===== config.mk =====
export PLATFORM = asap7
export DESIGN_NAME = prescaled_updown_counter_flat
export DESIGN_NICKNAME = d
export VERILOG_FILES = /design/src/rtl/counter_pkg.sv /design/src/rtl/prescaled_updown_counter_if.sv /design/src/rtl/tick_prescaler.sv /design/src/rtl/prescaled_updown_counter.sv /design/src/flat_wrapper.sv
export SDC_FILE = /design/constraint.sdc
export NUM_CORES = 1
export LEC_CHECK = 0
export BUFFER_PORTS_ARGS = -buffer_cell BUFx2_ASAP7_75t_R
export CORE_ASPECT_RATIO = 2
export CORE_MARGIN = 1
export CORE_UTILIZATION = 45
export CORNER = BC
export DETAILED_ROUTE_END_ITERATION = 10
export PLACE_DENSITY = 0.78
export SLEW_MARGIN = 10
export SYNTH_ARGS = -nofsm -noshare
export SYNTH_HDL_FRONTEND = slang
export SYNTH_SLANG_ARGS = --single-unit

===== constraint.sdc =====
# times in ps, capacitances in fF
create_clock -name clk -period 184 [get_ports clk]
set_input_delay 27.6 -clock clk [delete_from_list [all_inputs] [get_ports clk]]
set_output_delay 27.6 -clock clk [all_outputs]
set_load 2 [all_outputs]

===== src/rtl/counter_pkg.sv =====
// Shared constants for the board timers, plus a clog2 helper for
// elaboration-time width checks.
package counter_pkg;

  localparam logic DIR_UP   = 1'b0;
  localparam logic DIR_DOWN = 1'b1;

  localparam int DEFAULT_PRESCALE = 50_000_000;

  // Bits needed to hold values 0..n-1.
  function automatic int clog2(input int n);
    int r;
    r = 0;
    while ((64'd1 << r) < 64'(n)) r++;
    return r;
  endfunction

endpackage


===== src/rtl/prescaled_updown_counter_if.sv =====
// Switch/button inputs and display outputs of the prescaled up/down counter.
interface prescaled_updown_counter_if #(parameter int WIDTH = 4);
  logic             en;
  logic             dir;
  logic             pushbutton;
  logic [WIDTH-1:0] set;
  logic [WIDTH-1:0] q;
  logic             tick;
  logic             tc;

  modport master (output en, dir, pushbutton, set, input q, tick, tc);
  modport slave  (input en, dir, pushbutton, set, output q, tick, tc);
endinterface


===== src/rtl/tick_prescaler.sv =====
// Free-running down-counting prescaler; step is a combinational strobe for
// the enabled cycle on which the count reaches zero.
module tick_prescaler
  import counter_pkg::*;
#(
  parameter int PRESCALE = DEFAULT_PRESCALE,
  parameter int PS_WIDTH = 26
) (
  input  logic clk,
  input  logic reset,
  input  logic en,
  input  logic restart,
  output logic step
);

  if (PRESCALE < 1 || clog2(PRESCALE) > PS_WIDTH) begin : g_bad_param
    $error("tick_prescaler: PS_WIDTH too small for PRESCALE, or PRESCALE < 1");
  end

  localparam logic [PS_WIDTH-1:0] RELOAD = PS_WIDTH'(PRESCALE - 1);

  logic [PS_WIDTH-1:0] r_ps_cnt;
  logic                w_zero;

  assign w_zero = (r_ps_cnt == '0);
  // A restart swallows a coincident step so the load owns that edge.
  assign step   = en && w_zero && !restart;

  always_ff @(posedge clk) begin
    if (reset)        r_ps_cnt <= RELOAD;
    else if (restart) r_ps_cnt <= RELOAD;
    else if (en) begin
      if (w_zero) r_ps_cnt <= RELOAD;
      else        r_ps_cnt <= r_ps_cnt - PS_WIDTH'(1);
    end
  end

endmodule


===== src/rtl/prescaled_updown_counter.sv =====
// Prescaled up/down counter with wrap/saturate and a synchronised,
// edge-detected push-button load of the set switches.
module prescaled_updown_counter
  import counter_pkg::*;
#(
  parameter int WIDTH     = 4,
  parameter int MAX_VALUE = 2**WIDTH - 1,
  parameter int PRESCALE  = DEFAULT_PRESCALE,
  parameter int PS_WIDTH  = 26,
  parameter bit SATURATE  = 1'b0
) (
  input logic                         clk,
  input logic                         reset,
  prescaled_updown_counter_if.slave   cnt_if
);

  if (MAX_VALUE < 1 || MAX_VALUE > 2**WIDTH - 1) begin : g_bad_max
    $error("prescaled_updown_counter: MAX_VALUE out of range for WIDTH");
  end

  localparam logic [WIDTH-1:0] MAX_Q = WIDTH'(MAX_VALUE);

  logic [WIDTH-1:0] r_q;
  logic             r_tick;
  logic             r_tc;
  logic [1:0]       r_pb_sync;
  logic             r_pb_prev;

  logic             w_load;
  logic             w_step;
  logic [WIDTH-1:0] w_set_cl;

  assign w_load   = r_pb_sync[1] && !r_pb_prev;
  assign w_set_cl = (cnt_if.set > MAX_Q) ? MAX_Q : cnt_if.set;

  tick_prescaler #(
    .PRESCALE (PRESCALE),
    .PS_WIDTH (PS_WIDTH)
  ) u_prescaler (
    .clk     (clk),
    .reset   (reset),
    .en      (cnt_if.en),
    .restart (w_load),
    .step    (w_step)
  );

  always_ff @(posedge clk) begin
    if (reset) begin
      r_q       <= '0;
      r_tick    <= 1'b0;
      r_tc      <= 1'b0;
      r_pb_sync <= '0;
      r_pb_prev <= 1'b0;
    end else begin
      r_pb_sync <= {r_pb_sync[0], cnt_if.pushbutton};
      r_pb_prev <= r_pb_sync[1];
      r_tick    <= 1'b0;
      r_tc      <= 1'b0;
      if (w_load) begin
        r_q <= w_set_cl;
      end else if (w_step) begin
        r_tick <= 1'b1;
        if (cnt_if.dir == DIR_UP) begin
          if (r_q >= MAX_Q) begin
            r_tc <= 1'b1;
            r_q  <= SATURATE ? MAX_Q : '0;
          end else begin
            r_q  <= r_q + WIDTH'(1);
          end
        end else begin
          if (r_q == '0) begin
            r_tc <= 1'b1;
            r_q  <= SATURATE ? '0 : MAX_Q;
          end else begin
            r_q  <= r_q - WIDTH'(1);
          end
        end
      end
    end
  end

  assign cnt_if.q    = r_q;
  assign cnt_if.tick = r_tick;
  assign cnt_if.tc   = r_tc;

endmodule


===== src/flat_wrapper.sv =====
// flat-port wrapper written by rule: the top's interface ports become plain ports
module prescaled_updown_counter_flat import counter_pkg::*;
#(
  parameter int WIDTH     = 4,
  parameter int MAX_VALUE = 2**WIDTH - 1,
  parameter int PRESCALE  = DEFAULT_PRESCALE,
  parameter int PS_WIDTH  = 26,
  parameter bit SATURATE  = 1'b0
)
  (clk, reset, cnt_if_en, cnt_if_dir, cnt_if_pushbutton, cnt_if_set, cnt_if_q, cnt_if_tick, cnt_if_tc);
  prescaled_updown_counter_if #(.WIDTH(WIDTH)) cnt_if_i ();
  input logic clk;
  input logic reset;
  input wire logic [$bits(cnt_if_i.en)-1:0] cnt_if_en;
  input wire logic [$bits(cnt_if_i.dir)-1:0] cnt_if_dir;
  input wire logic [$bits(cnt_if_i.pushbutton)-1:0] cnt_if_pushbutton;
  input wire logic [$bits(cnt_if_i.set)-1:0] cnt_if_set;
  output wire logic [$bits(cnt_if_i.q)-1:0] cnt_if_q;
  output wire logic [$bits(cnt_if_i.tick)-1:0] cnt_if_tick;
  output wire logic [$bits(cnt_if_i.tc)-1:0] cnt_if_tc;
  assign cnt_if_i.en = cnt_if_en;
  assign cnt_if_i.dir = cnt_if_dir;
  assign cnt_if_i.pushbutton = cnt_if_pushbutton;
  assign cnt_if_i.set = cnt_if_set;
  assign cnt_if_q = cnt_if_i.q;
  assign cnt_if_tick = cnt_if_i.tick;
  assign cnt_if_tc = cnt_if_i.tc;
  prescaled_updown_counter #(.WIDTH(WIDTH), .MAX_VALUE(MAX_VALUE), .PRESCALE(PRESCALE), .PS_WIDTH(PS_WIDTH), .SATURATE(SATURATE)) u_core (.clk(clk), .reset(reset), .cnt_if(cnt_if_i));
endmodule

==> results of run 1 <==
[cell families (layout without fill, tap and decap cells)]
logic type | Yosys count | after routing | synth area share
buffers and inverters | 14 | 72 | 0.0330
AND/OR/NAND/NOR | 77 | 78 | 0.306
AO/OA/AOI/OAI | 21 | 21 | 0.0899
flip-flops | 35 | 35 | 0.419
XOR/XNOR | 23 | 23 | 0.152
[critical path, stage by stage, from the launching register on]
cell      delay [ps]
DFFHQNx1          47
AND5x2            36
AND5x2            33
AND3x1            24
XNOR2x2           27
NAND2x1            7
[synthesized netlist by cell type (4+ instances only)]
cell type / instances / area share
DFFHQNx1: 35 / 0.42
AND3x1: 18 / 0.065
XNOR2x2: 17 / 0.11
AND2x2: 15 / 0.054
NAND2x1: 13 / 0.047
INVx1: 10 / 0.018
AOI21x1: 9 / 0.043
AO21x1: 7 / 0.025
NOR2x1: 7 / 0.025
OR2x2: 7 / 0.025
XOR2x2: 5 / 0.033
AND4x2: 4 / 0.019
AND5x1: 4 / 0.019
OA21x2: 4 / 0.017
[power breakdown]
group	leakage, nW	internal (mW)	switching, mW
Clock	0.533	0.0869	0.0939
Combinational	16.5	0.0234	0.0188
Sequential	5.03	0.289	0.00409
[state kept, by name (all words and copies together), names as in the netlist]
register                     cells
u_core.cnt_if.tick               1
u_core.u_prescaler.r_ps_cnt     26
u_core.r_pb_sync                 2
u_core.cnt_if.tc                 1
u_core.r_pb_prev                 1
u_core.cnt_if.q                  4
[final timing paths]
kind | startpoint | endpoint | slack (ps) | cells past startpoint
worst max-delay path | u_core.u_prescaler.r_ps_cnt[0] | u_core.u_prescaler.r_ps_cnt[25] | -0.1 | 5
worst max register to register | u_core.u_prescaler.r_ps_cnt[0] | u_core.u_prescaler.r_ps_cnt[25] | -0.1 | 5
worst min register to register | u_core.r_pb_sync[0] | u_core.r_pb_sync[1] | 35 | 1
worst min-delay path | cnt_if_set[0] | u_core.cnt_if.q[0] | 3 | 3
[per-stage QoR]
stage	cell area, sq um	total power [mW]	std cells
floorplan	24.5	0.332	170
global route	32.6	0.526	305
detailed placement	30.1	0.345	287
CTS	31.5	0.516	302
global placement	30.1	0.344	287
finish	32.6	0.516	305
[area by class of cell]
class | count | area share
well taps | 76 | 0.0681
clock buffers | 8 | 0.0228
repair buffers | 54 | 0.140
inverters | 10 | 0.0134
multi-input cells | 122 | 0.442
flip-flops and latches | 35 | 0.313
[repair_timing]
action | in CTS | in global routing
gates resized for setup | 2 | 7
endpoints found under the setup margin | 11 | 9
setup buffers | 4 | 3
pin swaps | 3 | 4
gates cloned | 1 | 0
hold buffers | 2 | 0
endpoints found under the hold margin | 4 | 0
[routing by layer]
layer	wire [um]	vias to the layer above	share of wire
M6	0	0	0
M3	227	55	0.55
M4	21	15	0.051
M2	153	854	0.37
M7	0	-	0
M5	10	0	0.024
M1	-	691	-
==> results.py, run 1 <==
metrics = {
    "drt": {
        "ant_nets": 0,
        "drt-vias-per-instance": 5.30,
        "drcViolationCount": 0,
        "post_drt_wl_per_cell_um": 1.35,
        "wirelength_um": 412,
        "dr.pass1.iters": 2,
        "drtIter0Drc": 35,
        "vias": 1615,
    },
    "timing": {
        "fin_ws_ps": -0.123,
        "clock_skew_ps": 3.10,
        "max_freq_mhz": 5430,
        "relSlewSlack": 0.886,
        "period_needed_ps": 184,
        "slew_viol_final": 0,
        "tightest_slew_ps": 36.6,
        "hold_slack_ps": 2.75,
        "rsz0062_at_grt": "true",
        "timing.final.crit_share": 1.00,
        "final_hold_viol_count": 0,
        "setup_viol": 1,
        "tns_ps": -0.123,
    },
    "floorplan": {
        "die_h_um": 12.4,
        "io-pin-count": 15,
        "dieArea_sq_um": 89.3,
        "initial_utilization": 0.462,
        "rows": 38,
        "fp.dieW_um": 7.20,
        "core_sq_um": 52.6,
    },
    "cts": {
        "cts_tree": "done",
        "worstSkewPairLatency_ps": 38,
        "htreeDepth": 2,
        "root_buffer": "BUFx2",
        "cts_buffers": 5,
        "clk_path_buf_depth": 2,
        "clk_pin_slew_worst_paths_ps": 24,
        "cts.sinks": 35,
    },
    "yosys": {
        "synth_cells": 170,
        "async_flop_share": 0,
        "synth_area_sq_um": 24.3,
        "ys_warn_count": 1,
        "synth_nets": 179,
        "avgSynthCellArea_sq_um": 0.143,
        "ys_ff_latch": 35,
        "synth_cell_types": 22,
        "synth_ff_type": "DFFHQNx1",
        "seq_area_frac_synth": 0.419,
    },
    "run_status": {
        "status": "finished, violations left",
        "violations": "negative setup slack",
    },
    "min_path": {
        "hp-class": "input pin to flip-flop",
    },
    "layout": {
        "insertedDiodeCount": 0,
        "final_common_cell": "BUFx3",
        "layout-drive-gt1-share": 0.546,
        "area_growth_pct": 33.8,
        "multi_input_area_sq_um": 14.4,
        "register_area_sq_um": 10.2,
        "fin_util": 0.619,
        "nFillCells": 249,
        "fin_nets": 237,
        "layout_common_cells": "BUFx3 (37), DFFHQNx1 (35), BUFx2 (23)",
    },
    "worst_setup_path": {
        "worstPathArrival_ps": 213,
        "worstSetupPathType": "flip-flop to flip-flop",
        "cp-start-kind": "flip-flop",
        "required_ps": 212,
        "crit_path_end_kind": "flip-flop",
        "critPathMaxFanout": 7,
    },
    "global_routing": {
        "grt_pass1_vias": 1627,
        "busiest_layer": "M3",
        "grt_use_m2": 0.114,
        "grt_overflow": 0,
        "grt_pass1_wl_um": 680,
        "m3_usage": 0.134,
        "track_usage": 0.0594,
        "grt_max_degree": 15,
        "use_m4": 0.0214,
    },
    "placed_design": {
        "dp_hpwl_um": 294,
        "place_ws_ps": -7.83,
        "port_buffers": 14,
        "gp_congestion": 0.493,
    },
    "power": {
        "p_leak_nw": 22.1,
        "powerDensity_nw_per_um2": 15800,
        "ir_drop_v": 0.00762,
    },
    "flow_run": {
        "cap_violations": 0,
    },
}
Note: power is estimated with default switching activity, not from simulation.
==> run 2, diff against run 1 <==
CAP_MARGIN = 0   (was default)
CTS_BUF_LIST = BUFx2_ASAP7_75t_R BUFx4_ASAP7_75t_R BUFx8_ASAP7_75t_R   (was default)
==> run 2 against run 1 <==
The run now ends clean. First-iteration DRC count decreased by 34%. Via count shrank 1.9%. Combinational power about the same. Largest power group unchanged.
==> results.py, run 2 (synthesis gave the netlist of run 1 again) <==
metrics = {
    "power": {
        "powerDensity_nw_per_um2": 14800,
        "comb_power_share": 0.088,
        "p_int_uw": 364,
        "ir_drop_v": 0.00761,
        "p_leak_nw": 21.9,
        "pwr-share-seq": 0.609,
        "total_power_uw": 481,
        "power_frac_clock": 0.303,
        "p_sw_uw": 116,
        "switching_share": 0.242,
    },
    "layout": {
        "layout_common_cells": "BUFx3 (37), DFFHQNx1 (35), BUFx2 (23)",
        "largest_register_ffs": 26,
        "layout-drive-gt1-share": 0.546,
        "fin_nets": 237,
        "regMostFlops": "u_core.u_prescaler.r_ps_cnt",
        "insertedDiodeCount": 0,
        "final_common_cell": "BUFx3",
        "area_growth_pct": 33.1,
        "finalNonFillerCells": 305,
    },
    "drt": {
        "drcViolationCount": 0,
        "post_drt_wl_per_cell_um": 1.32,
        "drtIter0Drc": 23,
        "drt-vias-per-instance": 5.20,
        "wirelength_um": 402,
        "ant_nets": 0,
        "dr.pass1.iters": 2,
        "vias": 1585,
    },
    "floorplan": {
        "io-pin-count": 15,
        "initial_utilization": 0.462,
        "dieArea_sq_um": 89.3,
        "core_sq_um": 52.6,
        "fp.dieW_um": 7.20,
        "rows": 38,
        "die_h_um": 12.4,
    },
    "placed_design": {
        "port_buffers": 14,
        "gp_congestion": 0.493,
        "place_ws_ps": -7.83,
        "dp_hpwl_um": 294,
        "dp.cells": 287,
    },
    "worst_setup_path": {
        "regToRegSetupSlack_ps": 0.4,
        "rr_worst_depth": 5,
        "worstSetupPathType": "flip-flop to flip-flop",
        "critPathMaxFanout": 7,
        "required_ps": 212,
        "worst_r2r_endpoint": "u_core.u_prescaler.r_ps_cnt[25]",
        "r2r_start": "u_core.u_prescaler.r_ps_cnt[0]",
        "worstPathArrival_ps": 211,
        "startpoint": "u_core.u_prescaler.r_ps_cnt[0]",
        "crit_path_end_kind": "flip-flop",
        "cp-start-kind": "flip-flop",
        "critPathCapture": "u_core.u_prescaler.r_ps_cnt[25]",
    },
    "run_status": {
        "status": "complete, no violations",
    },
    "timing": {
        "relSlewSlack": 0.878,
        "timing.final.crit_share": 0.998,
        "final_hold_viol_count": 0,
        "clock_skew_ps": 3.21,
        "tightest_slew_ps": 39.0,
        "slew_viol_final": 0,
        "fin_ws_ps": 0.425,
        "setup_viol": 0,
        "max_freq_mhz": 5450,
        "rsz0062_at_grt": "true",
        "period_needed_ps": 184,
    },
    "cts": {
        "cts_tree": "done",
        "cts_buffers": 5,
        "clk_path_buf_depth": 2,
        "cts.sinks": 35,
        "htreeDepth": 2,
        "root_buffer": "BUFx2",
        "worstSkewPairLatency_ps": 38,
        "clk_pin_slew_worst_paths_ps": 24,
    },
    "global_routing": {
        "grt_pass1_wl_um": 680,
        "grt_max_degree": 15,
        "track_usage": 0.0594,
        "grt_overflow": 0,
        "grt_pass1_vias": 1627,
    },
    "min_path": {
        "hp-class": "input pin to flip-flop",
    },
    "flow_run": {
        "cap_violations": 0,
    },
}
==> run 2: area by class of cell <==
type / count / area [sq um]
tap: 76 / 2.22
timing repair buffer: 54 / 4.55
inverter: 10 / 0.437
multi-input combinational: 122 / 14.4
clock inverter: 1 / 0.0583
fill: 251 / 20.3
sequential: 35 / 10.2
clock buffer: 7 / 0.510
==> run 2: metrics by stage <==
stage,setup TNS (ps),utilization,hold slack [ps],cell area [sq um]
after detailed placement,-55.2,0.572,34.0,30.1
after global routing,-6.03,0.615,2.37,32.4
after global placement,-26.9,0.572,33.9,30.1
after CTS,-5.39,0.595,2.53,31.3
after floorplan,-17.3,-,29.8,24.5
final,0,0.615,2.93,32.4
==> run 2: power groups by stage <==
stage / Sequential, mW / Clock (mW) / Combinational [mW]
2_1_floorplan: 0.305 / 0 / 0.0271
3_3_place_gp: 0.305 / 0 / 0.0392
3_5_place_dp: 0.305 / 0 / 0.0400
4_1_cts: 0.293 / 0.147 / 0.0412
5_1_grt: 0.293 / 0.153 / 0.0444
6_report: 0.293 / 0.145 / 0.0424
==> run 2: worst min path at each step <==
stage,from,end,slack [ps],cells after the start
after floorplan,cnt_if_pushbutton,u_core.r_pb_sync[0],30,1
after global placement,u_core.r_pb_sync[0],u_core.r_pb_sync[1],34,1
after detailed placement,u_core.r_pb_sync[0],u_core.r_pb_sync[1],34,1
after CTS,cnt_if_set[0],u_core.cnt_if.q[0],3,3
after global routing,cnt_if_set[0],u_core.cnt_if.q[0],2,3
final,cnt_if_set[0],u_core.cnt_if.q[0],3,3
==> run 2: critical path, cell delays in order (launching register included) <==
cell	delay, ps
DFFHQNx1	47
AND5x2	35
AND5x2	33
AND3x1	24
XNOR2x2	27
NAND2x1	7
==> run 2: repair_timing <==
item | in CTS | in global routing
hold endpoints to repair | 4 | 0
gates resized for setup | 2 | 7
endpoints found under the setup margin | 11 | 9
pin swaps | 3 | 4
setup buffers | 4 | 3
hold buffers | 2 | 0
cloned | 1 | 0
==> run 2: routing by layer <==
metal,vias to the layer above,global-route usage,routed length (um)
M1,689,-,-
M4,12,0.0214,15
M2,852,0.114,152
M7,-,0,0
M5,0,0.0171,10
M3,32,0.134,224
M6,0,0,0
==> run 3, diff against run 2 <==
PLACE_DENSITY = 0.76   (was 0.78)
clock period = 230 ps   (was 184 ps; I/O delays follow)
==> run 3 against run 2 <==
Combinational power decreased by 34%. Critical path depth unchanged. Worst setup slack gained 15 ps. Utilization is 8.2 points lower. Sequential share of layout area up 4.8 points. Wire length decreased by 19%. Die area is the same. Power decreased by 15%. Clock power about the same. Register-to-register slack improved by 15 ps. Clock-buffer cell count up 1. Highest routed layer unchanged.
==> results.py, run 3 (synthesis gave the netlist of run 1 again) <==
metrics = {
    "cts": {
        "htreeDepth": 2,
        "cts.hold.buffers_added": 0,
        "cts_resized": 0,
        "cts_buffers": 5,
        "cts_tree": "done",
        "post-cts-setup-buffers": 0,
        "clk_path_buf_depth": 2,
        "root_buffer": "BUFx2",
        "clk_pin_slew_worst_paths_ps": 23,
        "worstSkewPairLatency_ps": 37,
        "cts.sinks": 35,
    },
    "floorplan": {
        "io-pin-count": 15,
        "initial_utilization": 0.462,
        "core_sq_um": 52.6,
        "dieArea_sq_um": 89.3,
        "die_h_um": 12.4,
        "rows": 38,
        "fp.dieW_um": 7.20,
    },
    "layout": {
        "insertedDiodeCount": 0,
        "area_growth_pct": 15.4,
        "layout_common_cells": "DFFHQNx1 (35), BUFx2 (20), AND3x1 (18)",
        "fin_nets": 197,
        "layout-drive-gt1-share": 0.418,
        "regMostFlops": "u_core.u_prescaler.r_ps_cnt",
        "final_common_cell": "DFFHQNx1",
        "largest_register_ffs": 26,
    },
    "timing": {
        "setup_viol": 0,
        "timing.final.crit_share": 0.932,
        "fin_ws_ps": 15.6,
        "clock_skew_ps": 2.87,
        "period_needed_ps": 214,
        "relSlewSlack": 0.825,
        "rsz0062_at_grt": "false",
        "max_freq_mhz": 4660,
        "final_hold_viol_count": 0,
        "slew_viol_final": 0,
        "tightest_slew_ps": 56.1,
        "tns_ps": 0,
    },
    "global_routing": {
        "track_usage": 0.0492,
        "grt_pass1_wl_um": 582,
        "grt_max_degree": 18,
        "grt_pass1_vias": 1437,
        "grt_overflow": 0,
    },
    "worst_setup_path": {
        "worstSetupPathType": "flip-flop to flip-flop",
        "cp_slowest_cell": "AND5x2",
        "crit_top_cell": "AND5x2",
        "crit_path_end_kind": "flip-flop",
        "cp_cell_sequence": "AND5x2 -> AND5x2 -> AND3x1 -> XNOR2x2 -> NAND2x1",
        "critPathMaxFanout": 17,
        "worstPathArrival_ps": 242,
        "required_ps": 258,
        "slowest_delay_ps": 52,
        "cp-start-kind": "flip-flop",
    },
    "placed_design": {
        "dp_hpwl_um": 260,
        "gp_congestion": 0.495,
        "port_buffers": 14,
        "place_ws_ps": 15.0,
    },
    "power": {
        "p_leak_nw": 17.4,
        "total_power_uw": 410,
        "powerDensity_nw_per_um2": 14600,
        "ir_drop_v": 0.00812,
    },
    "drt": {
        "ant_nets": 0,
        "drcViolationCount": 0,
        "drtIter0Drc": 31,
        "post_drt_wl_per_cell_um": 1.23,
        "wirelength_um": 326,
        "vias": 1377,
        "drt-vias-per-instance": 5.20,
        "dr.pass1.iters": 5,
    },
    "min_path": {
        "hp-class": "input pin to flip-flop",
    },
    "flow_run": {
        "cap_violations": 0,
    },
    "run_status": {
        "status": "complete, no violations",
    },
}
run 3: cell count changes in the layout (fill, tap and decap cells not counted), moves of 2 or more:
cell / delta
AND4x1: +2
AND4x2: -2
AND5x1: +4
AND5x2: -5
BUFx2: -3
BUFx3: -36
BUFx8: +2
run 3: cell type report:
| class | instances | area (sq um) |
|---|---|---|
| fillers | 262 | 24.6 |
| flip-flops and latches | 35 | 10.2 |
| multi-input cells | 121 | 13.3 |
| repair buffers | 15 | 1.11 |
| well taps | 76 | 2.22 |
| clock buffers | 8 | 0.787 |
| inverters | 10 | 0.437 |
run 3: power by group:
part / switching, mW / internal (mW)
sequential: 0.00385 / 0.231
clock: 0.0734 / 0.0737
combinational: 0.0129 / 0.0149
total: 0.0901 / 0.320
run 3: path summary, 6_finish.rpt:
path	from	endpoint	slack, ps	depth (start not counted)
worst max-delay path	u_core.u_prescaler.r_ps_cnt[0]	u_core.u_prescaler.r_ps_cnt[25]	16	5
worst min-delay path	cnt_if_pushbutton	u_core.r_pb_sync[0]	6	2
worst max register to register	u_core.u_prescaler.r_ps_cnt[0]	u_core.u_prescaler.r_ps_cnt[25]	16	5
worst min register to register	u_core.r_pb_sync[0]	u_core.r_pb_sync[1]	35	1
run 3: critical path: cells and delay by family, from the launching register on:
kind                      cells  cell delay [ps]
DFF                           1               51
xor gates and xnor gates      1               26
and+or+nand+nor               4              125
run 3: per-layer routing:
layer / wire length (um) / global-route usage / up-vias / part of all wire
M5: 9 / 0.0134 / 0 / 0.028
M1: - / - / 605 / -
M2: 132 / 0.100 / 725 / 0.40
M4: 15 / 0.0219 / 12 / 0.046
M7: 0 / 0 / - / 0
M6: 0 / 0 / 0 / 0
M3: 169 / 0.104 / 35 / 0.52
run 3: through the flow:
stage | hold WS [ps] | utilization | std cells | instance area (sq um)
detailed placement | 34.6 | 0.519 | 257 | 27.3
global placement | 34.1 | 0.519 | 257 | 27.3
finish | 6.43 | 0.534 | 265 | 28.1
floorplan | 32.7 | - | 170 | 24.3
CTS | 5.88 | 0.534 | 265 | 28.1
global route | 3.47 | 0.534 | 265 | 28.1
